File: config.mk
export PLATFORM = asap7
export DESIGN_NAME = piso_bit_serializer
export DESIGN_NICKNAME = d
export VERILOG_FILES = /design/src/rtl/piso_bit_serializer.sv
export SDC_FILE = /design/constraint.sdc
export NUM_CORES = 1
export LEC_CHECK = 0
export ABC_CLOCK_PERIOD_IN_PS = 520
export BUFFER_PORTS_ARGS = -buffer_cell BUFx3_ASAP7_75t_R
export CAP_MARGIN = 15
export CELL_PAD_IN_SITES_DETAIL_PLACEMENT = 0
export CELL_PAD_IN_SITES_GLOBAL_PLACEMENT = 1
export CORE_ASPECT_RATIO = 2
export CORE_MARGIN = 1.2
export CORE_UTILIZATION = 35
export CORNER = BC
export DETAILED_ROUTE_END_ITERATION = 12
export HOLD_SLACK_MARGIN = 15.0
export PLACE_DENSITY_LB_ADDON = 0.1
export SLEW_MARGIN = 30
export SYNTH_ARGS = -nofsm -noshare
export SYNTH_HDL_FRONTEND = slang
export SYNTH_SLANG_ARGS = --single-unit
File: constraint.sdc
# times in ps, capacitances in fF
create_clock -name clk -period 520 [get_ports clk]
set_input_delay 26 -clock clk [delete_from_list [all_inputs] [get_ports clk]]
set_output_delay 26 -clock clk [all_outputs]
set_load 1 [all_outputs]
File: src/rtl/piso_bit_serializer.sv
// ---------------------------------------------------------------------------
// piso_bit_serializer
//
// Parallel-in / serial-out stage that feeds the serial sequence detector.
// WIDTH-bit words arrive over a valid/ready handshake and leave one bit per
// clock on `data`. A one-word holding buffer lets a second word be accepted
// while the current one is still shifting, so consecutive frames stream
// with no idle cycle between them.
//
// Parameters
//   WIDTH      bits per input word (2..32)
//   MSB_FIRST  1: bit WIDTH-1 leaves first, 0: bit 0 leaves first
//   IDLE_BIT   level driven on `data` while no frame is being shifted
//
// Ports
//   clk          system clock, all logic on the rising edge
//   rst          synchronous, active-high reset
//   in_data      parallel word to serialize
//   in_valid     in_data is valid
//   in_ready     block can accept a word this cycle (combinational)
//   data         serial bit stream (registered)
//   data_valid   data carries a frame bit this cycle (registered)
//   frame_start  pulse on the first bit of each word (registered)
//   frame_done   pulse on the last bit of each word (registered)
//   busy         shifter or holding buffer occupied (registered)
// ---------------------------------------------------------------------------
module piso_bit_serializer #(
  parameter int WIDTH     = 8,
  parameter bit MSB_FIRST = 1'b1,
  parameter bit IDLE_BIT  = 1'b0
) (
  input  logic             clk,
  input  logic             rst,
  input  logic [WIDTH-1:0] in_data,
  input  logic             in_valid,
  output logic             in_ready,
  output logic             data,
  output logic             data_valid,
  output logic             frame_start,
  output logic             frame_done,
  output logic             busy
);

  localparam int CW = (WIDTH > 1) ? $clog2(WIDTH) : 1;
  localparam logic [CW-1:0] LAST_CNT = CW'(WIDTH - 1);

  typedef enum logic {
    S_IDLE  = 1'b0,
    S_SHIFT = 1'b1
  } state_t;

  state_t           state_q, state_d;
  logic [WIDTH-1:0] shift_q, shift_d;
  logic [CW-1:0]    cnt_q, cnt_d;
  logic [WIDTH-1:0] hold_q, hold_d;
  logic             hold_full_q, hold_full_d;
  logic             data_q, data_d;
  logic             data_valid_q, data_valid_d;
  logic             frame_start_q, frame_start_d;
  logic             frame_done_q, frame_done_d;
  logic             busy_q, busy_d;

  logic             accept;
  logic             last_bit;
  logic             load;
  logic [WIDTH-1:0] load_word;
  logic [CW-1:0]    cnt_inc;

  // Bit that leaves the word first, according to the shift direction.
  function automatic logic first_bit(input logic [WIDTH-1:0] w);
    return MSB_FIRST ? w[WIDTH-1] : w[0];
  endfunction

  // Word with its first-out bit removed, so the next bit to send moves into
  // the position first_bit() reads.
  function automatic logic [WIDTH-1:0] drop_bit(input logic [WIDTH-1:0] w);
    return MSB_FIRST ? {w[WIDTH-2:0], 1'b0} : {1'b0, w[WIDTH-1:1]};
  endfunction

  // The holding buffer is the only thing that can refuse a word; reset also
  // blocks transfers so a word offered during reset is never consumed.
  assign in_ready = ~hold_full_q & ~rst;
  assign accept   = in_valid & in_ready;

  // The bit on `data` right now is the last one of its frame.
  assign last_bit = (state_q == S_SHIFT) && (cnt_q == LAST_CNT);
  assign cnt_inc  = cnt_q + CW'(1);

  // Next-state and next-output logic. The shift register holds the bits not
  // yet presented; `data_q` holds the bit being presented this cycle, so each
  // edge either advances within the frame or loads a fresh word whose first
  // bit appears straight away.
  always_comb begin
    state_d       = state_q;
    shift_d       = shift_q;
    cnt_d         = cnt_q;
    hold_d        = hold_q;
    hold_full_d   = hold_full_q;
    data_d        = IDLE_BIT;
    data_valid_d  = 1'b0;
    frame_start_d = 1'b0;
    frame_done_d  = 1'b0;
    load          = 1'b0;
    load_word     = '0;

    case (state_q)
      S_IDLE: begin
        if (accept) begin
          load      = 1'b1;
          load_word = in_data;
        end
      end

      S_SHIFT: begin
        if (last_bit) begin
          // Next word source: buffered word first, then a word arriving on
          // this very edge (bypassing the buffer), otherwise fall idle.
          if (hold_full_q) begin
            load        = 1'b1;
            load_word   = hold_q;
            hold_full_d = 1'b0;
          end else if (accept) begin
            load      = 1'b1;
            load_word = in_data;
          end else begin
            state_d = S_IDLE;
          end
        end else begin
          cnt_d        = cnt_inc;
          data_d       = first_bit(shift_q);
          shift_d      = drop_bit(shift_q);
          data_valid_d = 1'b1;
          frame_done_d = (cnt_inc == LAST_CNT);
          if (accept) begin
            hold_d      = in_data;
            hold_full_d = 1'b1;
          end
        end
      end

      default: begin
        state_d = S_IDLE;
      end
    endcase

    if (load) begin
      state_d       = S_SHIFT;
      cnt_d         = '0;
      data_d        = first_bit(load_word);
      shift_d       = drop_bit(load_word);
      data_valid_d  = 1'b1;
      frame_start_d = 1'b1;
    end

    busy_d = (state_d == S_SHIFT) | hold_full_d;
  end

  // State and output registers. Reset drops any frame in flight together
  // with the buffered word.
  always_ff @(posedge clk) begin
    if (rst) begin
      state_q       <= S_IDLE;
      shift_q       <= '0;
      cnt_q         <= '0;
      hold_q        <= '0;
      hold_full_q   <= 1'b0;
      data_q        <= IDLE_BIT;
      data_valid_q  <= 1'b0;
      frame_start_q <= 1'b0;
      frame_done_q  <= 1'b0;
      busy_q        <= 1'b0;
    end else begin
      state_q       <= state_d;
      shift_q       <= shift_d;
      cnt_q         <= cnt_d;
      hold_q        <= hold_d;
      hold_full_q   <= hold_full_d;
      data_q        <= data_d;
      data_valid_q  <= data_valid_d;
      frame_start_q <= frame_start_d;
      frame_done_q  <= frame_done_d;
      busy_q        <= busy_d;
    end
  end

  assign data        = data_q;
  assign data_valid  = data_valid_q;
  assign frame_start = frame_start_q;
  assign frame_done  = frame_done_q;
  assign busy        = busy_q;

endmodule
==> metrics.txt <==
status=finished, final reports clean; Least-Margin Pin Slew=roughly 120 ps; Hold WC Path Type=in2reg; Seq/Total Area, Yosys=between 30 and 40%; critical-path cell list=INVx1, OR5x1, NAND2x1, OA211x2; post-route cell area=21.6 um2; GR Util All Layers=between 4 and 5%; area of the multi-input gates=9.19 um2; clk buf depth=2; CTS clk-pin slew, worst paths=30 ps; VDD IR max=2170 uV; Tcrit/Tclk final=41.0%; TritonCTS clock tree=built; Syn Nets=144; final net count=roughly 170; max_cap viols=0; Netlist cell types=29; routability cong.=0.457; post-DR vias/cell=5.47; Residual DRC=0; final hold slack=18.4 ps; Util after Layout=43.0%; CP arrival=241 ps; Final HPWL DP=268 um; ranking of synthesized cells by area=DFFHQNx1, OA211x2, NAND2x1; crit end category=flop; Vias=~1200; Detail Route Antenna Nets=0; Mapped Cells=roughly 130; WP data required=548 ps; IO Port Bufs=16; Sink Count=24; Die Ht=12.6 um; clk_skew=3.67 ps; CP startpoint kind=flop; Async SR Flop Fraction=0%; Synth Register Bits=24; Initial Util=36.0%; # IOs=17; M3 Routed Length=~190 um; placed inst area=20.6 um2; Area Growth Syn to Fin=19.5%; Worst Path Buf+Inv=1; CTS resizes=0; vias in the first global route=1217; Site Rows=37; Slew HR=62.3%; WS Path Type=reg2reg; Tmin final=roughly 210 ps; H-tree depth=1; antenna fix cells=0; # fillers=279; full die area=93.9 um2; RSZ-0062 raised after global routing=false; Worst path max stage delay=72 ps; largest net degree at the start of global routing=28; flip-flop and latch area=7.00 um2; routed wire length=352 um; Initial DRT Pass Iterations=2; share of cells above drive strength 1=42.2%; Final Max Slew Viols=0; Top Family by Delay on Critical Path=simple AND/OR/NAND/NOR gates; Pleak=12.1 nW; drt wl/cell=roughly 1.5 um; Inserted Clock Buffers=3; GRT overflow=0; CP Max Fanout=16; Final Hold Vio Count=0; WL M4=23 um; Core Box Area=50.2 um2; Worst-Skew Late Latency=~37 ps; YS warnings=1; Setup TNS=0 ps; count leader, synth=DFFHQNx1; CTS Root Buffer Type=BUFx2; areal power density over the cells=between 6000 and 7000 nW/um2; fmax=4690 MHz; Synth Flop Type=DFFHQNx1; Slowest-stage cell, CP=OR5x1; die width=7.48 um; Finish-stage setup viols=0; global-route wire length before repair=approximately 560 um; share of the synthesized area in the top cell type=38.8%; 1st-iter DRT viols=30; M2 WL=127 um; Post-synth top cells=DFFHQNx1, INVx1, OA211x2, NAND2x1; mapped cell area=18.1 um2; syn_area_per_cell=0.136 um2; cell taking the most area after synthesis=DFFHQNx1
==> worst register-to-register path: stages (launching register included) <==
cell and delay, ps:
DFFHQNx1 67, INVx1 26, OR5x1 72, NAND2x1 19, OA211x2 22
==> cell usage in the layout, fill, tap and decap left out, types with 2 or more instances in the layout <==
cell	netlist	layout
DFFHQNx1	24	24
INVx1	19	19
BUFx3	1	16
OA211x2	13	13
BUFx2	3	13
NAND2x1	12	12
AND2x2	6	6
NOR2x1	6	6
AND4x1	6	6
AND3x1	6	6
OA31x2	4	4
AO221x1	4	4
AO32x1	4	4
OR5x1	3	3
OA21x2	3	3
AO21x1	3	3
OR2x2	2	2
OR3x4	2	2
==> layer usage <==
layer / global-route usage, % / part of all wire (%) / vias to the layer above
M4: 1.16 / 6.5 / 10
M6: 0 / 0 / 0
M2: 8.64 / 36 / 655
M1: - / - / 515
M7: 0 / 0 / -
M5: 2.00 / 3.4 / 0
M3: 10.4 / 54 / 67
==> layout make-up <==
| type | instances | share of cell area [%] |
|---|---|---|
| multi-input cells | 81 | 42.6 |
| repair buffers | 26 | 9.86 |
| inverters | 20 | 4.12 |
| clock buffers | 3 | 1.01 |
| well taps | 74 | 10.0 |
| flip-flops and latches | 24 | 32.4 |
==> worst paths after layout <==
check | start | endpoint | slack, ps | cells after the start
setup / recovery | hold_full_q$_SDFF_PP0_ | hold_q[7]$_SDFFE_PP0P_ | 307 | 4
hold / removal | in_valid | hold_full_q$_SDFF_PP0_ | 18 | 3
setup reg to reg | hold_full_q$_SDFF_PP0_ | hold_q[7]$_SDFFE_PP0P_ | 307 | 4
hold reg to reg | shift_q[6]$_SDFFE_PP0P_ | shift_q[7]$_SDFFE_PP0P_ | 46 | 2
==> through the flow <==
stage / setup slack [ps] / power [mW] / std cells
after floorplan: 342 / 0.0977 / 133
after global routing: 299 / 0.134 / 228
final: 307 / 0.130 / 228
after detailed placement: 308 / 0.103 / 215
after CTS: 308 / 0.131 / 228
after global placement: 311 / 0.102 / 215
==> kinds of logic after synthesis <==
family	Yosys count	synth area share [%]
DFF	24	38.8
and+or+nand+nor	47	25.8
AOI/OAI and AO/OA	34	25.1
buffers and inverters	28	10.3
==> state kept, by name, summed over array words and instances, names as in the netlist <==
name	cells
cnt_q	3
state_q	1
frame_start	1
data	1
shift_q	7
hold_q	8
frame_done	1
hold_full_q	1
busy	1
==> repair_timing <==
action	4_1_cts	5_1_grt
setup buffers	0	0
hold endpoints to repair	10	0
hold buffers	10	0
setup endpoints to repair	0	0
==> power by group <==
part,total [mW],switching (mW),internal [mW]
clock network,0.0289,0.0209,0.00795
logic,0.0242,0.0111,0.0130
registers,0.0773,0.00343,0.0739
total,0.130,0.0355,0.0949
Power figures use the tool's default switching activity.
